`config.mk`:
```
export PLATFORM = asap7
export DESIGN_NAME = step_seq_ctrl
export DESIGN_NICKNAME = d
export VERILOG_FILES = /design/src/rtl/step_pkg.sv /design/src/rtl/step_seq_ctrl_edge_det.sv /design/src/rtl/step_seq_ctrl.sv
export SDC_FILE = /design/constraint.sdc
export NUM_CORES = 1
export LEC_CHECK = 0
export ABC_AREA = 1
export BUFFER_PORTS_ARGS = -buffer_cell BUFx2_ASAP7_75t_R
export CAP_MARGIN = 15
export CORE_MARGIN = 2
export CORE_UTILIZATION = 54
export CORNER = WC
export CTS_CLUSTER_SIZE = 8
export DETAILED_ROUTE_END_ITERATION = 10
export HOLD_SLACK_MARGIN = 10.0
export PLACE_DENSITY = 0.79
export SLEW_MARGIN = 5
export SYNTH_ARGS = -nofsm -noshare
export SYNTH_HDL_FRONTEND = slang
export SYNTH_SLANG_ARGS = --single-unit
export TNS_END_PERCENT = 100
```
`constraint.sdc`:
```
# times in ps, capacitances in fF
create_clock -name clk_25M -period 810 [get_ports clk_25M]
set_clock_uncertainty 15 [all_clocks]
set_input_delay 81 -clock clk_25M [delete_from_list [all_inputs] [get_ports clk_25M]]
set_output_delay 81 -clock clk_25M [all_outputs]
set_load 0.5 [all_outputs]
```
`src/rtl/step_pkg.sv`:
```
// Shared types and constants for the stepper sequencer: FSM states, coil phase
// table and phase-index step sizes.
package step_pkg;

  typedef enum logic [1:0] {
    ST_IDLE = 2'd0,
    ST_RUN  = 2'd1,
    ST_HOLD = 2'd2
  } state_e;

  // Packed so that PHASE_TABLE[i] selects entry i (entry 0 is rightmost).
  localparam logic [7:0][3:0] PHASE_TABLE = {
    4'b1001, 4'b0001, 4'b0011, 4'b0010,
    4'b0110, 4'b0100, 4'b1100, 4'b1000
  };

  localparam logic [2:0] STEP_HALF = 3'd1;
  localparam logic [2:0] STEP_FULL = 3'd2;

  function automatic logic [2:0] next_phase(input logic [2:0] ph,
                                            input logic       fwd,
                                            input logic       half);
    logic [2:0] delta;
    delta = half ? STEP_HALF : STEP_FULL;
    return fwd ? (ph + delta) : (ph - delta);
  endfunction

endpackage

```
`src/rtl/step_seq_ctrl_edge_det.sv`:
```
// Rising-edge detector for the step-rate clock; history resets high so a level
// already high at reset release does not count as an edge.
module edge_det (
  input  logic clk_25M,
  input  logic reset,
  input  logic d,
  output logic rise
);

  logic prev_d;
  logic prev_q;

  always_comb begin
    prev_d = d;
  end

  always_ff @(posedge clk_25M or negedge reset) begin
    if (!reset) begin
      prev_q <= 1'b1;
    end else begin
      prev_q <= prev_d;
    end
  end

  assign rise = d & ~prev_q;

endmodule

```
`src/rtl/step_seq_ctrl.sv`:
```
// Stepper motor move sequencer: accepts a move command, steps the coil phase
// table on each step event, holds the coils briefly, then de-energizes.
//
// state | meaning
// IDLE  | coils off, cmd_ready high, phase index retained
// RUN   | stepping; one phase/pos update per step event until count reaches 0
// HOLD  | coils held at last pattern for HOLD_TICKS step events
module step_seq_ctrl
  import step_pkg::*;
#(
  parameter int unsigned HOLD_TICKS = 4,
  parameter int unsigned POS_W      = 16
) (
  input  logic             clk_25M,
  input  logic             reset,
  input  logic             clk_step,
  input  logic             cmd_valid,
  output logic             cmd_ready,
  input  logic             cmd_dir,
  input  logic [15:0]      cmd_steps,
  input  logic             cmd_half,
  input  logic             abort,
  output logic [3:0]       coil,
  output logic             busy,
  output logic             done,
  output logic             aborted,
  output logic [POS_W-1:0] pos
);

  localparam logic [15:0]      HOLD_LOAD = 16'(HOLD_TICKS);
  localparam logic [POS_W-1:0] POS_ONE   = POS_W'(1);

  state_e            state_q, state_d;
  logic [2:0]        phase_q, phase_d;
  logic [POS_W-1:0]  pos_q, pos_d;
  logic [15:0]       rem_q, rem_d;
  logic [15:0]       hold_q, hold_d;
  logic              dir_q, dir_d;
  logic              half_q, half_d;
  logic              done_q, done_d;
  logic              aborted_q, aborted_d;
  logic              step_ev;

  edge_det u_edge_det (
    .clk_25M (clk_25M),
    .reset   (reset),
    .d       (clk_step),
    .rise    (step_ev)
  );

  always_comb begin
    state_d   = state_q;
    phase_d   = phase_q;
    pos_d     = pos_q;
    rem_d     = rem_q;
    hold_d    = hold_q;
    dir_d     = dir_q;
    half_d    = half_q;
    done_d    = 1'b0;
    aborted_d = 1'b0;

    case (state_q)
      ST_IDLE: begin
        if (cmd_valid) begin
          dir_d  = cmd_dir;
          half_d = cmd_half;
          rem_d  = cmd_steps;
          if (cmd_steps == 16'd0) begin
            done_d = 1'b1;
          end else begin
            state_d = ST_RUN;
          end
        end
      end

      ST_RUN: begin
        // Abort wins over a coincident step event: nothing moves this cycle.
        if (abort) begin
          state_d   = ST_IDLE;
          aborted_d = 1'b1;
          rem_d     = 16'd0;
        end else if (step_ev) begin
          phase_d = next_phase(phase_q, dir_q, half_q);
          pos_d   = dir_q ? (pos_q + POS_ONE) : (pos_q - POS_ONE);
          rem_d   = rem_q - 16'd1;
          if (rem_q == 16'd1) begin
            if (HOLD_LOAD == 16'd0) begin
              state_d = ST_IDLE;
              done_d  = 1'b1;
            end else begin
              state_d = ST_HOLD;
              hold_d  = HOLD_LOAD;
            end
          end
        end
      end

      ST_HOLD: begin
        if (abort) begin
          state_d   = ST_IDLE;
          aborted_d = 1'b1;
          hold_d    = 16'd0;
        end else if (step_ev) begin
          hold_d = hold_q - 16'd1;
          if (hold_q == 16'd1) begin
            state_d = ST_IDLE;
            done_d  = 1'b1;
          end
        end
      end

      default: begin
        state_d = ST_IDLE;
      end
    endcase
  end

  always_ff @(posedge clk_25M or negedge reset) begin
    if (!reset) begin
      state_q   <= ST_IDLE;
      phase_q   <= 3'd0;
      pos_q     <= '0;
      rem_q     <= 16'd0;
      hold_q    <= 16'd0;
      dir_q     <= 1'b0;
      half_q    <= 1'b0;
      done_q    <= 1'b0;
      aborted_q <= 1'b0;
    end else begin
      state_q   <= state_d;
      phase_q   <= phase_d;
      pos_q     <= pos_d;
      rem_q     <= rem_d;
      hold_q    <= hold_d;
      dir_q     <= dir_d;
      half_q    <= half_d;
      done_q    <= done_d;
      aborted_q <= aborted_d;
    end
  end

  assign cmd_ready = (state_q == ST_IDLE);
  assign busy      = (state_q != ST_IDLE);
  assign coil      = busy ? PHASE_TABLE[phase_q] : 4'b0000;
  assign done      = done_q;
  assign aborted   = aborted_q;
  assign pos       = pos_q;

endmodule

```
`asap7_excerpts/config.mk`:
```
# Excerpt of asap7/config.mk
# A value set with ?= is a default, which the design's own settings replace.
export DONT_USE_CELLS          = *x1p*_ASAP7* *xp*_ASAP7*
export DONT_USE_CELLS          += SDF* ICG*
export IO_PLACER_H             ?= M4
export IO_PLACER_V             ?= M5
export MIN_ROUTING_LAYER       ?= M2
export MIN_CLK_ROUTING_LAYER   ?= M4
export MAX_ROUTING_LAYER       ?= M7
```
`asap7_excerpts/tech.lef`:
```
# Excerpt of asap7/lef/asap7_tech_1x_201209.lef
LAYER M2
  TYPE ROUTING ;
  DIRECTION HORIZONTAL ;
  WIDTH 0.018 ;
  PITCH 0.045 0.036 ;
END M2
LAYER M3
  TYPE ROUTING ;
  DIRECTION VERTICAL ;
  PITCH 0.036 ;
  WIDTH 0.018 ;
END M3
LAYER M4
  TYPE ROUTING ;
  DIRECTION HORIZONTAL ;
  PITCH 0.048 ;
  WIDTH 0.024 ;
END M4
LAYER M5
  TYPE ROUTING ;
  DIRECTION VERTICAL ;
  PITCH 0.048 ;
  WIDTH 0.024 ;
END M5
LAYER M6
  TYPE ROUTING ;
  DIRECTION HORIZONTAL ;
  PITCH 0.064 ;
  WIDTH 0.032 ;
END M6
LAYER M7
  TYPE ROUTING ;
  DIRECTION VERTICAL ;
  PITCH 0.064 ;
  WIDTH 0.032 ;
  TYPE ROUTING ;
  DIRECTION VERTICAL ;
END M7
# Excerpt of asap7/lef/asap7sc7p5t_28_R_1x_220121a.lef
SITE asap7sc7p5t
  CLASS CORE ;
  SIZE 0.054 BY 0.270 ;
END asap7sc7p5t
```
`asap7_excerpts/setRC.tcl`:
```
# Excerpt of asap7/setRC.tcl
# Resistance in kohm and capacitance in fF, per um of wire. Final timing uses extracted values instead.
set_layer_rc -layer M2 -resistance 4.62311E-02 -capacitance 1.84542E-01
set_layer_rc -layer M3 -resistance 3.63251E-02 -capacitance 1.53955E-01
set_layer_rc -layer M4 -resistance 2.03083E-02 -capacitance 1.89434E-01
set_layer_rc -layer M5 -resistance 1.93005E-02 -capacitance 1.71593E-01
set_layer_rc -layer M6 -resistance 1.18619E-02 -capacitance 1.76146E-01
set_layer_rc -layer M7 -resistance 1.25311E-02 -capacitance 1.47030E-01
set_wire_rc -signal -resistance 3.23151E-02 -capacitance 1.73323E-01
set_wire_rc -clock -resistance 5.13971E-02 -capacitance 1.44549E-01
```
`asap7_excerpts/cells.lib`:
```
/* Parts of the Liberty data used for synthesis and timing (excerpt, values as in the source).
   Cells: for some kinds of gate, the type with the most instances after synthesis of the first run.
   It also covers part of the worst setup path after synthesis of the first run. Some of that path's
   arcs have their delay table, in full. Further tables are examples, with their first few index
   points only. Units and nominal conditions, the same in each file, are given once. Other cells,
   attributes and tables are omitted. */
/* asap7/lib/NLDM/asap7sc7p5t_AO_RVT_SS_nldm_211120.lib.gz */
library (asap7sc7p5t_AO_RVT_SS_nldm_211120) {
  delay_model : table_lookup;
  capacitive_load_unit (1,ff);
  leakage_power_unit : "1pW";
  time_unit : "1ps";
  voltage_unit : "1V";
  nom_temperature : 100;
  nom_voltage : 0.63;
  operating_conditions (PVT_0P63V_100C) {
    process : 1;
    temperature : 100;
    voltage : 0.63;
  }
  lu_table_template (delay_template_7x7_x1) {
    variable_1 : input_net_transition;
    variable_2 : total_output_net_capacitance;
  }
  cell (AO21x1_ASAP7_75t_R) {
    area : 0.08748;
    leakage_power () {
      value : 1595.57;
    }
    pin (Y) {
      direction : output;
      function : "(A1 * A2) + (B)";
    }
    pin (A1) {
      direction : input;
      capacitance : 0.514506;
    }
    pin (A2) {
      direction : input;
      capacitance : 0.528252;
    }
    pin (B) {
      direction : input;
      capacitance : 0.529141;
    }
  }
  cell (AOI21x1_ASAP7_75t_R) {
    area : 0.11664;
    pin (Y) {
      direction : output;
      function : "(!A1 * !B) + (!A2 * !B)";
      timing () {
        related_pin : "A2";
        timing_sense : negative_unate;
        timing_type : combinational;
        cell_fall (delay_template_7x7_x1) {
          index_1 ("5, 10, 20, 40, 80, 160, 320");
          index_2 ("0.36, 0.72, 1.44, 2.88, 5.76, 11.52, 23.04");
          values ( \
            "9.17228, 10.7989, 14.006, 20.3367, 32.9258, 58.0341, 108.189", \
            "10.5141, 12.1533, 15.3691, 21.7282, 34.3128, 59.4333, 109.574", \
            "12.8582, 14.7071, 18.0327, 24.4116, 37.0325, 62.1217, 112.219", \
            "16.4604, 18.6395, 22.541, 29.6529, 42.3561, 67.3066, 117.723", \
            "21.5378, 24.4208, 29.4276, 37.9724, 52.5828, 78.2096, 128.611", \
            "28.1903, 32.1549, 38.9554, 50.2978, 68.5591, 98.1396, 150.36", \
            "37.0893, 42.5144, 51.7831, 67.3349, 91.6053, 128.979, 189.995" \
          );
        }
      }
    }
    pin (A1) {
      direction : input;
      capacitance : 1.02945;
    }
    pin (A2) {
      direction : input;
      capacitance : 0.885352;
    }
    pin (B) {
      direction : input;
      capacitance : 1.06635;
    }
  }
}
/* asap7/lib/NLDM/asap7sc7p5t_INVBUF_RVT_SS_nldm_220122.lib.gz */
library (asap7sc7p5t_INVBUF_RVT_SS_nldm_211120) {
  cell (INVx1_ASAP7_75t_R) {
    area : 0.04374;
    leakage_power () {
      value : 707.158;
    }
    pin (Y) {
      direction : output;
      function : "!A";
    }
    pin (A) {
      direction : input;
      capacitance : 0.578766;
    }
  }
}
/* asap7/lib/NLDM/asap7sc7p5t_OA_RVT_SS_nldm_211120.lib.gz */
library (asap7sc7p5t_OA_RVT_SS_nldm_211120) {
  lu_table_template (delay_template_7x7_x1) {
    variable_1 : input_net_transition;
    variable_2 : total_output_net_capacitance;
  }
  cell (OAI21x1_ASAP7_75t_R) {
    area : 0.11664;
    pin (Y) {
      direction : output;
      function : "(!A1 * !A2) + (!B)";
      timing () {
        related_pin : "A2";
        timing_sense : negative_unate;
        timing_type : combinational;
        cell_rise (delay_template_7x7_x1) {
          index_1 ("5, 10, 20, 40, 80, 160, 320");
          index_2 ("0.72, 1.44, 2.88, 5.76, 11.52, 23.04, 46.08");
          values ( \
            "15.0176, 19.6374, 28.8024, 47.0691, 83.5024, 156.346, 302.021", \
            "16.3733, 20.9956, 30.1969, 48.4706, 84.9119, 157.78, 303.42", \
            "18.913, 23.5581, 32.7193, 51.0865, 87.5827, 160.341, 305.983", \
            "23.016, 28.2691, 37.8724, 56.1437, 92.663, 165.4, 311.097", \
            "28.5238, 35.1494, 46.5346, 66.335, 102.907, 175.657, 321.127", \
            "35.9965, 44.2445, 58.6975, 82.664, 122.738, 195.824, 341.827", \
            "45.8572, 56.72, 75.1071, 105.351, 154.094, 237.068, 381.341" \
          );
        }
      }
    }
    pin (A1) {
      direction : input;
      capacitance : 1.02824;
    }
    pin (A2) {
      direction : input;
      capacitance : 0.874367;
    }
    pin (B) {
      direction : input;
      capacitance : 1.16756;
    }
  }
}
/* asap7/lib/NLDM/asap7sc7p5t_SEQ_RVT_SS_nldm_220123.lib */
library (asap7sc7p5t_SEQ_RVT_SS_nldm_220123) {
  lu_table_template (delay_template_7x7) {
    variable_1 : input_net_transition;
    variable_2 : total_output_net_capacitance;
  }
  power_lut_template (passive_power_template_7x1) {
    variable_1 : input_transition_time;
  }
  cell (DFFASRHQNx1_ASAP7_75t_R) {
    area : 0.37908;
    leakage_power () {
      value : 4004.39;
    }
    pin (QN) {
      direction : output;
      function : "IQN";
      timing () {
        related_pin : "CLK";
        timing_sense : non_unate;
        timing_type : rising_edge;
        cell_rise (delay_template_7x7) {
          index_1 ("5, 10, 20, 40, 80, 160, 320");
          index_2 ("0.72, 1.44, 2.88, 5.76, 11.52, 23.04, 46.08");
          values ( \
            "75.4111, 83.5419, 97.0244, 119.339, 158.132, 232.379, 380.235", \
            "77.2531, 85.3986, 98.8772, 121.191, 159.987, 234.236, 382.081", \
            "80.9714, 89.1247, 102.605, 124.919, 163.711, 237.961, 385.814", \
            "87.9139, 96.0466, 109.524, 131.846, 170.7, 245.036, 392.446", \
            "98.813, 106.946, 120.426, 142.748, 181.592, 255.913, 403.476", \
            "114.235, 122.371, 135.837, 158.144, 196.988, 271.286, 418.959", \
            "135.732, 143.872, 157.338, 179.663, 218.5, 292.651, 440.443" \
          );
        }
      }
    }
    pin (CLK) {
      direction : input;
      capacitance : 0.433982;
      internal_power () {
        when : "(!D * !RESETN * !SETN * !QN)";
        rise_power (passive_power_template_7x1) {
          index_1 ("5, 10, 20");
          values ( \
            "0.212268, 0.210696, 0.208206" \
          );
        }
      }
    }
    pin (D) {
      direction : input;
      capacitance : 0.527811;
    }
    pin (RESETN) {
      direction : input;
      capacitance : 0.704025;
    }
    pin (SETN) {
      direction : input;
      capacitance : 1.02641;
    }
    ff (IQN,IQNN) {
      clear : "!SETN";
      clocked_on : "CLK";
      next_state : "!D";
      preset : "!RESETN";
    }
  }
}
/* asap7/lib/NLDM/asap7sc7p5t_SIMPLE_RVT_SS_nldm_211120.lib.gz */
library (asap7sc7p5t_SIMPLE_RVT_SS_nldm_211120) {
  power_lut_template (power_template_7x7_x1) {
    variable_1 : input_transition_time;
    variable_2 : total_output_net_capacitance;
  }
  cell (NAND2x1_ASAP7_75t_R) {
    area : 0.08748;
    leakage_power () {
      value : 1019.9;
    }
    pin (Y) {
      direction : output;
      function : "(!A) + (!B)";
      internal_power () {
        related_pin : "B";
        rise_power (power_template_7x7_x1) {
          index_1 ("5, 10, 20");
          index_2 ("0.72, 1.44");
          values ( \
            "0.154834, 0.159677", \
            "0.148475, 0.154539", \
            "0.143537, 0.146808" \
          );
        }
      }
    }
    pin (A) {
      direction : input;
      capacitance : 0.924899;
    }
    pin (B) {
      direction : input;
      capacitance : 0.924444;
    }
  }
  cell (NOR2x1_ASAP7_75t_R) {
    area : 0.08748;
    leakage_power () {
      value : 1352.53;
    }
    pin (Y) {
      direction : output;
      function : "(!A * !B)";
    }
    pin (A) {
      direction : input;
      capacitance : 0.940205;
    }
    pin (B) {
      direction : input;
      capacitance : 0.955654;
    }
  }
}
```
## Word-level counts from Yosys, hierarchy flattened

Memory sizes are Yosys's and may differ from the RTL's.
Cells that the tools add are included.

| word-level totals | value |
|---|---|
| register bits | 58 |
| bits in latches | 0 |
| bits in writable memories | 0 |
| bits in read-only memories | 32 |
| bits of input ports | 23 |
| output and inout port bits | 24 |
| word-level logic and storage cells | 77 |
| memories | 1 |

| cells by class | value |
|---|---|
| add/subtract/negate cells | 6 |
| multiply operators | 0 |
| divide/modulo/power cells | 0 |
| magnitude comparators | 1 |
| eq/ne operators | 13 |
| shifts and indexed selects | 0 |
| multiplexer cells | 32 |
| bitwise logic cells | 3 |
| reductions and logical operators | 11 |

Memory list:

| name | depth | bits a word | rd ports | clocked after Yosys merged registers in | write ports | RTL line | source |
|---|---|---|---|---|---|---|---|
| (no name shown) | 8 | 4 | 1 | 0 | 0 | step_seq_ctrl.sv:144 | `assign coil = busy ? PHASE_TABLE[phase_q] : 4'b0000;` |

Operators by type and width:

| operator | count |
|---|---|
| $mux W16 | 9 |
| $pmux W16 S2 | 2 |
| $sub A16 B1 Y16 const B | 3 |
| $eq A16 B1 Y1 const B | 2 |
| $mux W2 | 9 |
| $add A16 B1 Y16 const B | 1 |
| $logic_not A16 Y1 | 1 |
| $ne A3 B3 Y1 const B | 4 |
| $ne A2 B2 Y1 const B | 5 |
| $mux W4 | 2 |
| $mux W1 | 7 |
| $pmux W2 S3 | 1 |
| $reduce_and A3 Y1 | 2 |
| $reduce_and A6 Y1 | 1 |
| $reduce_bool A2 Y1 | 3 |
| $reduce_and A5 Y1 | 1 |
| $lt A3 B4 Y1 const B | 1 |
| $add A3 B2 Y3 | 1 |
| $mux W3 | 1 |
| $sub A3 B2 Y3 | 1 |
| $eq A2 B1 Y1 const B | 1 |
| $eq A2 B2 Y1 const B | 1 |
| $logic_not A2 Y1 | 1 |
| $not A1 Y1 | 2 |
| other kinds (4) | 4 |

## Longest topological paths before layout

Gate-level depths: netlist of the first run.

| depth | value |
|---|---|
| depth in word-level cells | 5 |
| mapped depth | 10 |
| depth with buffers taken out | 9 |

## Cells and area by module

A second synthesis of the first run with hierarchy kept.

| second synthesis, totals | value |
|---|---|
| cells, all modules | 514 |
| area total of the unflattened synthesis | 66.237 um^2 |

By module, submodules not included:

| module | times used | cells each | area each (um^2) | seq. area each (um^2) |
|---|---|---|---|---|
| step_seq_ctrl | 1 | 511 | 65.668 | 21.608 |
| edge_det | 1 | 3 | 0.569 | 0.379 |

## Least setup slack after synthesis of the first run

OpenSTA, ideal clock, no wires.

| path | value |
|---|---|
| kind | register -> register |
| start point | register dir_q |
| end point | register pos_q[10], in the netlist pos[10] |
| setup time | 38.8 ps |
| data arrival time | 437.8 ps |
| required time | 756.2 ps |
| slack | 318.4 ps |
| cell stages (with the launch flop) | 10 |
| path buffers | 1 |
| clock period less this slack | 491.6 ps |
| cell sequence | DFFASRHQNx1 > INVx1 > BUFx3 > FAx1 > OAI21x1 > OAI21x1 > AOI21x1 > OAI21x1 > XOR2x2 > OAI21x1 |

| between the ends | value |
|---|---|
| longest elaborated chain between the ends | 1 |

RTL lines:

| what | RTL line | source |
|---|---|---|
| start, declared | step_seq_ctrl.sv:38 | `logic dir_q, dir_d;` |
| start signal, assigned | step_seq_ctrl.sv:135 | `dir_q <= dir_d;` |
| $mux W16 | step_seq_ctrl.sv:84 | `pos_d = dir_q ? (pos_q + POS_ONE) : (pos_q - POS_ONE);` |
| end signal, assigned | step_seq_ctrl.sv:132 | `pos_q <= pos_d;` |
| end, declared | step_seq_ctrl.sv:35 | `logic [POS_W-1:0] pos_q, pos_d;` |

No other way between the ends.
A chain may end at the register's enable or synchronous reset.

## Final worst setup path of the first run

| path | value |
|---|---|
| start point | register state_q[0] |
| end point | register hold_q[11] |

| between the ends | value |
|---|---|
| longest elaborated chain between the ends | 3 |
| elaborated cells on any way between the ends | 9 |
| classes of those cells | eq/ne (6); mux (1); reduce/logical (2) |

RTL lines:

| what | RTL line | source |
|---|---|---|
| start, declared | step_seq_ctrl.sv:33 | `state_e state_q, state_d;` |
| start signal, assigned | step_seq_ctrl.sv:130 | `state_q <= state_d;` |
| $eq A2 B2 Y1 or $eq A2 B1 Y1 (tied branches) | step_seq_ctrl.sv:62 | `case (state_q)` |
| $ne A3 B3 Y1 (no line), or another cell as far along | - |  |
| $reduce_and A5 Y1 (no line) | - |  |
| end signal, assigned | step_seq_ctrl.sv:134 | `hold_q <= hold_d;` |
| end, declared | step_seq_ctrl.sv:37 | `logic [15:0] hold_q, hold_d;` |

Parallel ways exist; a longest one is shown, timed or not.

## Cells and area after synthesis of the first run, for the excerpt's cell types

Cells by type:

| cell type | count | total area (um^2) |
|---|---|---|
| INVx1 | 71 | 3.106 |
| DFFASRHQNx1 | 58 | 21.987 |
| NAND2x1 | 58 | 5.074 |
| AO21x1 | 50 | 4.374 |
| NOR2x1 | 45 | 3.937 |
| AOI21x1 | 38 | 4.432 |
| OAI21x1 | 37 | 4.316 |
| other types (28) | 171 | 20.689 |
| all cells | 528 | 67.914 |

## Slew, load and delay along the worst setup path after synthesis of the first run

OpenSTA, ideal clock, no wires.

| start of the path | value |
|---|---|
| kind | register -> register |
| clock arrival at the launching flip-flop | 0.0 ps |

Arc by arc:

| cell type | arc | edge in and out | input transition (ps) | load (fF) | cell delay (ps) |
|---|---|---|---|---|---|
| DFFASRHQNx1 | CLK -> QN | rise -> rise | 0.0 | 4.09 | 104.6 |
| INVx1 | A -> Y | rise -> fall | 78.5 | 2.18 | 37.9 |
| BUFx3 | A -> Y | fall -> fall | 40.3 | 6.16 | 46.9 |
| FAx1 | CI -> CON | fall -> rise | 28.0 | 2.25 | 54.5 |
| OAI21x1 | B -> Y | rise -> fall | 103.0 | 1.31 | 36.0 |
| OAI21x1 | A2 -> Y | fall -> rise | 39.6 | 3.39 | 41.0 |
| AOI21x1 | A2 -> Y | rise -> fall | 61.7 | 2.67 | 33.0 |
| OAI21x1 | A2 -> Y | fall -> rise | 39.9 | 0.78 | 23.5 |
| XOR2x2 | A -> Y | rise -> fall | 28.3 | 0.87 | 43.9 |
| OAI21x1 | A2 -> Y | fall -> rise | 16.0 | 0.53 | 16.7 |

| end of the path | value |
|---|---|
| data arrival time | 437.8 ps |
| required time | 756.2 ps |
| slack | 318.4 ps |

==> flow_summary_export.csv, run 1 <==
group,metric,value,unit
status,status,"complete, no violations",
place,dp_hpwl,1028,µm
clocking,path_clk_slew,29,ps
power_and_ir_drop,cellLeakagePower,0.6869,µW
floorplanning,core_area,120.1,µm²
timing,worst_pin_slew,255.8,ps
route,drt-initial-drc-count,74,
logic_synthesis,synth.top_cells.by_area,"DFFASRHQNx1 (32%), NAND2x1 (7.5%), AOI21x1 (6.5%)",
route,dr.pass1.iters,4,
floorplanning,start_util,56.53,%
worst_setup_path,required,869,ps
timing,finalCriticalPeriod,682.1,ps
logic_synthesis,syn_area_per_cell,0.1286,µm²
grt,grt_max_degree,37,
logic_synthesis,synth_flop_cell,"DFFASRHQNx1",
logic_synthesis,async_flop_share,100.0,%
place,place_ws,127.9,ps
route,vias,4841,
timing,fmax,1466,MHz
finish,final_cell_area,76.84,µm²
grt,grt_use_m2,14.81,%
timing,rsz0062_at_grt,"false",
clocking,hold_buffers,11,
logic_synthesis,yosysSeqAreaShare,32.37,%
finish,n_antenna_cell,0,
clocking,clk_path_buf_depth,2,
route,wl_per_cell,1.840,µm
place,routabilityCongestion,0.5721,
logic_synthesis,yosysTopAreaCell,"DFFASRHQNx1",
route,avgViaCountPerCell,6.733,
worst_setup_path,crit_family,"simple AND/OR/NAND/NOR gates",
floorplanning,die_h,15.21,µm
grt,grt_pass1_wl,2166,µm
timing,finalCritPeriodShare,84.21,%
logic_synthesis,yosys_warnings,1,
place,dp_cells,694,
power_and_ir_drop,total_power,599.8,µW
timing,maxSlewHeadroom,20.07,%
clocking,numCtsBuffers,9,
clocking,cts-resized-gates,0,
floorplanning,die_w,15.21,µm
worst_setup_path,cp_slowest_cell,"DFFASRHQNx1",
worst_hold_path,min_path_type,"in2reg",
worst_setup_path,path_cells,"INVx1, NOR2x1, AND3x1, INVx1, OAI21x1, NOR2x1, NOR3x1",
worst_setup_path,worstPathArrival,741,ps
timing,hold_viol_final,0,
route,drtAntennaViolNets,0,
finish,regArea,21.99,µm²
power_and_ir_drop,vdd_drop_max,4.883,mV
grt,top_usage_layer,"M3",
worst_setup_path,cp_max_fo,14,
finish,drive_gt1_share,25.04,%
grt,grt-ovfl-total,0,
clocking,cts_tree,"done",
grt,grt_util_m4,1.912,%
logic_synthesis,synth_cell_types,35,
logic_synthesis,synth-seq-cells,58,
floorplanning,io_pins,47,
timing,finalSetupTns,0,ps
timing,setup_viol,0,
worst_setup_path,end_kind,"flip-flop",
logic_synthesis,synth_most_common_cell,"INVx1",
clocking,postCtsSetupBuffers,0,
worst_setup_path,critPathMaxStageDelay,176,ps
finish,layoutNonFillerInstCount,719,
floorplanning,die_area,231.5,µm²
place,io_buffers,46,
floorplanning,rows,40,
clocking,clk_latency,90,ps
run,cap_violations,0,
power_and_ir_drop,p_per_area,7806,nW/µm²
worst_setup_path,crit_buf_inv,2,
route,wl_m2,475,µm
worst_setup_path,startpoint_type,"flip-flop",
grt,grt_usage,7.118,%
route,wl,1323,µm
clocking,cts_root_buf,"BUFx4",
grt,grt_pass1_vias,4628,
route,wl_m3,703,µm
finish,fillers,658,
logic_synthesis,synth_cells,528,
logic_synthesis,synth_top_area_share,32.37,%
worst_setup_path,critPathKind,"reg2reg",
logic_synthesis,mappedNetlistArea,67.91,µm²
timing,setup_slack,127.9,ps
finish,area_delta_synth_final,13.14,%
finish,multi_input_area,40.74,µm²
grt,grt_use_m3,15.40,%
route,drc,0,
clocking,htreeDepth,3,
logic_synthesis,synth_commonest_cells,"INVx1 (71), DFFASRHQNx1 (58), NAND2x1 (58), AO21x1 (50), NOR2x1 (45)",
clocking,clkSinkCount,58,
finish,fin_nets,662,
route,wl_m4,96,µm
timing,slew_violations,0,
place,place_area,74.55,µm²
## layer usage
| metal | up-vias | part of all wire (%) |
|---|---|---|
| M1 | 1879 | - |
| M2 | 2690 | 36 |
| M3 | 226 | 53 |
| M4 | 46 | 7.3 |
| M5 | 0 | 3.6 |
| M6 | 0 | 0 |
| M7 | - | 0 |
## power by group
group          total [µW]  switching (µW)  internal (µW)
Combinational         408             218            189
Sequential            146            42.2            104
Clock                46.4            22.5           23.9
Total                 600             283            316
## cell usage in the layout, fill, tap and decap left out, types with 4 or more instances in the layout
cell | synthesis | layout
OR4x1 | 5 | 5
AO22x1 | 4 | 4
DFFASRHQNx1 | 58 | 58
TIEHIx1 | 1 | 58
INVx1 | 71 | 71
AND2x2 | 22 | 22
XOR2x2 | 23 | 23
AOI22x1 | 7 | 7
OAI22x1 | 5 | 5
BUFx2 | 9 | 63
NAND3x1 | 7 | 7
AOI21x1 | 38 | 38
OA21x2 | 7 | 7
AO21x1 | 50 | 50
NOR2x1 | 45 | 45
BUFx4 | 0 | 9
AND3x1 | 16 | 16
NOR3x1 | 8 | 8
XNOR2x2 | 15 | 15
OR2x2 | 6 | 6
NAND2x1 | 58 | 58
OAI21x1 | 37 | 37
## state kept, by name, summed over array words and instances, names as in the netlist
register,cells
aborted,1
dir_q,1
done,1
half_q,1
hold_q,16
phase_q,3
pos,16
rem_q,16
state_q,2
u_edge_det.prev_q,1
## layout make-up
class | count | share of cell area [%]
Sequential cell | 58 | 28.61
Clock buffer | 13 | 1.841
Timing Repair Buffer | 62 | 5.901
Tie cell | 58 | 3.302
Tap cell | 80 | 3.036
Inverter | 74 | 4.288
Multi-Input combinational cell | 374 | 53.02
## cells by family (layout without fill, tap and decap cells)
family,count (synthesis),after routing,share of synthesized area [%]
flip-flops,58,58,32.37
buffers and inverters,95,149,7.578
AO/OA/AOI/OAI,157,157,25.48
AND/OR/NAND/NOR,177,177,24.92
other,1,58,0.06441
adder cells (fa/ha/maj),2,2,0.6011
XOR/XNOR,38,38,8.974
## metrics by stage
| stage | hold WS, ps | util, % |
|---|---|---|
| finish | 18.17 | 63.96 |
| floorplan | 23.16 | - |
| global route | 10.81 | 63.96 |
| detailed placement | 69.37 | 62.05 |
| CTS | 12.17 | 63.90 |
| global placement | 69.30 | 62.05 |
## path summary, 6_finish.rpt
kind	start	endpoint	slack, ps	depth (start not counted)
setup / recovery	state_q[0]	hold_q[11]	128	7
hold / removal	cmd_steps[4]	rem_q[4]	18	3
setup reg to reg	state_q[0]	hold_q[11]	128	7
hold reg to reg	rem_q[11]	rem_q[11]	69	1
max in group asynchronous	reset	rem_q[11]	586	3
min in group asynchronous	reset	pos[7]	23	2
## tightest hold or removal path: stages
cell and delay, ps:
BUFx2 26, AOI21x1 20, AOI22x1 17
No activity file was read; power rests on OpenSTA's default activity.
==> run 2, diff against run 1 <==
--- a/config.mk
+++ b/config.mk
@@ -14,7 +14,7 @@
 export CTS_CLUSTER_SIZE = 8
 export DETAILED_ROUTE_END_ITERATION = 10
 export HOLD_SLACK_MARGIN = 10.0
-export PLACE_DENSITY = 0.79
+export PLACE_DENSITY = 0.82
 export SLEW_MARGIN = 5
 export SYNTH_ARGS = -nofsm -noshare
 export SYNTH_HDL_FRONTEND = slang
==> constraint.sdc (replaced) <==
# times in ps, capacitances in fF
create_clock -name clk_25M -period 585 [get_ports clk_25M]
set_clock_uncertainty 15 [all_clocks]
set_input_delay 58.5 -clock clk_25M [delete_from_list [all_inputs] [get_ports clk_25M]]
set_output_delay 58.5 -clock clk_25M [all_outputs]
set_load 0.5 [all_outputs]
==> flow_summary_export.csv, run 2 (same netlist as run 1, synthesis figures left out) <==
group,metric,value,unit
status,status,"complete, no violations",
worst_setup_path,crit_family,"buffers and inverters",
worst_setup_path,worstPathArrival,589,ps
floorplanning,start_util,56.53,%
timing,maxSlewHeadroom,32.55,%
clocking,clk_latency,91,ps
finish,multi_input_area,40.74,µm²
timing,slew_violations,0,
worst_setup_path,crit_buf_inv,3,
route,wl_m3,709,µm
clocking,numCtsBuffers,9,
route,dr.pass1.iters,4,
grt,grt_usage,7.283,%
route,drt-initial-drc-count,78,
route,vias,4882,
worst_setup_path,cp_slowest_cell,"DFFASRHQNx1",
clocking,htreeDepth,3,
floorplanning,io_pins,47,
finish,fillers,615,
timing,finalCritPeriodShare,93.96,%
route,avgViaCountPerCell,6.544,
floorplanning,core_area,120.1,µm²
finish,fin_nets,686,
worst_setup_path,startpoint_type,"flip-flop",
timing,finalCriticalPeriod,549.7,ps
finish,area_delta_synth_final,16.47,%
worst_setup_path,critPathKind,"reg2reg",
place,dp_cells,699,
route,wl,1352,µm
route,wl_per_cell,1.812,µm
floorplanning,rows,40,
grt,grt_util_m4,2.202,%
timing,fmax,1819,MHz
clocking,cts_tree,"done",
grt,top_usage_layer,"M3",
worst_setup_path,critPathMaxStageDelay,138,ps
timing,worst_pin_slew,215.9,ps
place,io_buffers,46,
timing,hold_viol_final,0,
finish,layoutNonFillerInstCount,746,
grt,grt_use_m2,14.97,%
floorplanning,die_h,15.21,µm
power_and_ir_drop,p_per_area,10720,nW/µm²
run,cap_violations,0,
finish,mostFrequentLayoutCells,"BUFx2 (85), INVx1 (69), NAND2x1 (58), DFFASRHQNx1 (58), TIEHIx1 (58)",
clocking,path_clk_slew,31,ps
worst_setup_path,path_cells,"INVx1, NOR2x1, AND3x1, INVx1, OAI21x1, INVx2, AO21x1, AOI21x1",
grt,grt_max_degree,45,
worst_setup_path,required,625,ps
grt,grt_pass1_wl,2203,µm
grt,grt_use_m3,15.72,%
route,wl_m4,116,µm
timing,rsz0062_at_grt,"false",
route,drtAntennaViolNets,0,
floorplanning,die_area,231.5,µm²
finish,n_antenna_cell,0,
clocking,clk_path_buf_depth,2,
finish,layout_commonest_cell,"BUFx2",
worst_setup_path,end_kind,"flip-flop",
timing,finalSetupTns,0,ps
worst_hold_path,min_path_type,"in2reg",
route,wl_m2,476,µm
timing,setup_viol,0,
finish,drive_gt1_share,28.38,%
floorplanning,die_w,15.21,µm
grt,grt-ovfl-total,0,
clocking,cts_root_buf,"BUFx4",
grt,grt_pass1_vias,4696,
power_and_ir_drop,vdd_drop_max,6.606,mV
place,dp_hpwl,1037,µm
power_and_ir_drop,cellLeakagePower,0.7216,µW
clocking,clkSinkCount,58,
finish,regArea,21.99,µm²
place,routabilityCongestion,0.5563,
worst_setup_path,cp_max_fo,22,
route,drc,0,
worst_setup_path,path_common_cell,"INVx1",
## run 2: cell types whose count changed in the layout (fill, tap and decap cells not counted), moves of 2 or more
cell   before  now
BUFx2      63   85
INVx2       2    4
INVx1      71   69
BUFx8       2    4
## run 2: where the power goes
group	switching [µW]	internal, µW	total, µW
logic	308	263	572
clock network	33.4	42.5	75.9
registers	56.0	143	199
## run 2: layout make-up
class                           count  area share, %
Clock buffer                       15          2.230
Clock inverter                      1        0.09217
Inverter                           74          4.203
Multi-Input combinational cell    374          51.50
Sequential cell                    58          27.80
Tap cell                           80          2.949
Tie cell                           58          3.207
Timing Repair Buffer               86          8.018
## run 2: repair_timing
action | in CTS | in global routing
resized for setup | 0 | 2
hold buffers | 24 | 7
setup endpoints to repair | 0 | 3
hold endpoints to repair | 58 | 12
setup buffers | 0 | 0
## run 2: path summary, 6_finish.rpt
path / from / end / slack (ps) / depth (start not counted)
hold reg to reg: rem_q[11] / rem_q[11] / 69 / 1
min in group asynchronous: reset / pos[15] / 29 / 3
setup / recovery: state_q[0] / hold_q[1] / 35 / 8
setup reg to reg: state_q[0] / hold_q[1] / 35 / 8
max in group asynchronous: reset / rem_q[4] / 378 / 4
hold / removal: cmd_steps[10] / rem_q[10] / 18 / 3
## run 2: metrics by stage
step	utilization, %	hold slack [ps]	worst slack (ps)	cell area [µm²]	total power, µW
floorplan	-	0.6576	93.41	70.41	701.9
global placement	62.40	53.98	36.13	74.97	760.4
detailed placement	62.40	54.08	21.97	74.97	770.9
CTS	65.39	10.15	16.18	78.56	849.3
global route	65.84	12.87	13.24	79.10	885.9
finish	65.84	18.35	35.33	79.10	847.5
## run 2: tightest hold or removal path: stages
cell,delay [ps]
BUFx2,24
AO21x1,30
OA21x2,36
## run 2: metal layers
metal	share of wire, %	vias up
M3	52	261
M2	35	2646
M7	0	-
M6	0	0
M1	-	1930
M4	8.6	43
M5	3.6	2
==> run 3, diff against run 2 <==
--- a/config.mk
+++ b/config.mk
@@ -14,7 +14,7 @@
 export CTS_CLUSTER_SIZE = 8
 export DETAILED_ROUTE_END_ITERATION = 10
 export HOLD_SLACK_MARGIN = 10.0
-export PLACE_DENSITY = 0.82
+export PLACE_DENSITY = 0.76
 export SLEW_MARGIN = 5
 export SYNTH_ARGS = -nofsm -noshare
 export SYNTH_HDL_FRONTEND = slang
==> flow_summary_export.csv, run 3 (same netlist as run 1, synthesis figures left out) <==
group,metric,value,unit
status,status,"complete, no violations",
floorplanning,io_pins,47,
timing,worst_pin_slew,248.0,ps
finish,regArea,21.99,µm²
clocking,htreeDepth,3,
finish,fin_nets,686,
route,wl_per_cell,1.849,µm
worst_setup_path,end_kind,"flip-flop",
route,drtAntennaViolNets,0,
power_and_ir_drop,pwr-share-comb,67.8,%
grt,grt-ovfl-total,0,
power_and_ir_drop,cellLeakagePower,0.7176,µW
worst_setup_path,required,648,ps
route,wl,1379,µm
worst_setup_path,crit_family,"simple AND/OR/NAND/NOR gates",
floorplanning,die_h,15.21,µm
worst_setup_path,r2r_start,"state_q[1]",
timing,finalCritPeriodShare,93.86,%
worst_setup_path,startpoint_type,"flip-flop",
finish,layout_commonest_cell,"BUFx2",
worst_setup_path,reg2regPathDepth,6,
run,cap_violations,0,
clocking,numCtsBuffers,9,
finish,n_antenna_cell,0,
route,drc,0,
worst_setup_path,r2r_setup_slack,36,ps
timing,finalCriticalPeriod,549.1,ps
worst_hold_path,hold_path_end,"rem_q[0]",
power_and_ir_drop,p_switching,398.1,µW
timing,hold_viol_final,0,
timing,slew_violations,0,
power_and_ir_drop,power.share.clock,8.7,%
timing,finalSetupTns,0,ps
route,vias,4933,
clocking,cts_tree,"done",
place,routabilityCongestion,0.5533,
worst_setup_path,r2r_end,"hold_q[15]",
finish,area_delta_synth_final,16.27,%
floorplanning,rows,40,
clocking,path_clk_slew,29,ps
grt,grt_max_degree,36,
worst_hold_path,min_path_type,"in2reg",
finish,final_util,65.73,%
grt,grt_pass1_vias,4795,
power_and_ir_drop,p_seq_share,23.5,%
timing,maxSlewHeadroom,22.51,%
worst_setup_path,cp_max_fo,13,
route,wl_m3,728,µm
route,avgViaCountPerCell,6.613,
route,drt-initial-drc-count,73,
grt,grt_pass1_wl,2235,µm
timing,rsz0062_at_grt,"false",
finish,mostFrequentLayoutCells,"BUFx2 (86), INVx1 (71), NAND2x1 (59)",
worst_hold_path,hold_depth,3,
clocking,clkSinkCount,58,
floorplanning,core_area,120.1,µm²
clocking,clk_latency,90,ps
timing,setup_viol,0,
worst_setup_path,cp_slowest_cell,"DFFASRHQNx1",
worst_setup_path,critPathMaxStageDelay,149,ps
power_and_ir_drop,p_per_area,10720,nW/µm²
worst_setup_path,cp-startpoint,"state_q[1]",
clocking,clk_path_buf_depth,2,
power_and_ir_drop,vdd_drop_max,5.769,mV
worst_setup_path,crit_buf_inv,1,
route,wl_m4,118,µm
worst_setup_path,path_cells,"NOR2x1, AND3x1, INVx1, OAI21x1, NOR2x1, NOR3x1",
power_and_ir_drop,intPower,447.7,µW
power_and_ir_drop,p_sw_share,47.03,%
clocking,cts_root_buf,"BUFx4",
route,dr.pass1.iters,4,
worst_hold_path,min-delay-start,"cmd_steps[0]",
route,wl_m2,493,µm
floorplanning,die_w,15.21,µm
worst_setup_path,critPathKind,"reg2reg",
floorplanning,die_area,231.5,µm²
worst_setup_path,path_common_cell,"NOR2x1",
floorplanning,start_util,56.53,%
finish,fillers,661,
timing,fmax,1821,MHz
grt,grt_usage,7.375,%
place,dp_hpwl,1056,µm
worst_setup_path,worstPathArrival,612,ps
timing,hold_ws,16.04,ps
finish,drive_gt1_share,27.93,%
finish,multi_input_area,40.82,µm²
place,io_buffers,46,
==> run 3: repair_timing <==
item	in CTS	in global routing
endpoints found under the setup margin	0	3
endpoints found under the hold margin	56	2
setup buffers	0	1
gates resized for setup	0	0
hold buffers	26	2
==> run 3: routing by layer <==
metal	track usage (%)	up-vias	share of wire, %
M1	-	1931	-
M3	16.09	247	53
M2	15.26	2719	36
M4	2.049	36	8.6
M5	2.328	0	2.8
M6	0	0	0
M7	0	-	0
==> run 3: layout make-up <==
class,count,share of cell area (%)
multi-input combinational,375,51.70
sequential,58,27.84
timing repair buffer,85,7.884
inverter,74,4.173
tie,58,3.213
tap,80,2.954
clock buffer,15,2.142
clock inverter,1,0.09232
==> run 3: worst register-to-register path, stage by stage (launching register included) <==
cell	delay [ps]
DFFASRHQNx1	149
NOR2x1	75
AND3x1	39
INVx1	24
OAI21x1	38
NOR2x1	125
NOR3x1	74
==> run 3: how the worst max path moves through the flow <==
| stage | to | slack, ps | depth (start not counted) |
|---|---|---|---|
| after floorplan | pos[10] | 93 | 9 |
| after global placement | rem_q[12] | 40 | 7 |
| after detailed placement | rem_q[12] | 28 | 7 |
| after CTS | coil[3] | 17 | 5 |
| after global routing | hold_q[15] | 18 | 6 |
| final | hold_q[15] | 36 | 6 |
==> run 3: stage by stage <==
| step | setup WS (ps) | power, µW | instance area (µm²) | instances |
|---|---|---|---|---|
| 5_1_grt | 17.77 | 885.5 | 78.97 | 746 |
| 6_report | 35.92 | 846.5 | 78.97 | 746 |
| 4_1_cts | 16.52 | 847.5 | 78.66 | 742 |
| 2_1_floorplan | 93.41 | 701.9 | 70.41 | 585 |
| 3_3_place_gp | 40.09 | 761.4 | 75.00 | 700 |
| 3_5_place_dp | 28.40 | 770.7 | 75.00 | 700 |
==> run 3: power groups by stage <==
| stage | registers, µW | logic [µW] | clock network, µW |
|---|---|---|---|
| after floorplan | 190 | 512 | 0 |
| after global placement | 200 | 561 | 0 |
| after detailed placement | 201 | 569 | 0 |
| after CTS | 200 | 573 | 74.9 |
| after global routing | 202 | 604 | 78.5 |
| final | 199 | 574 | 73.9 |
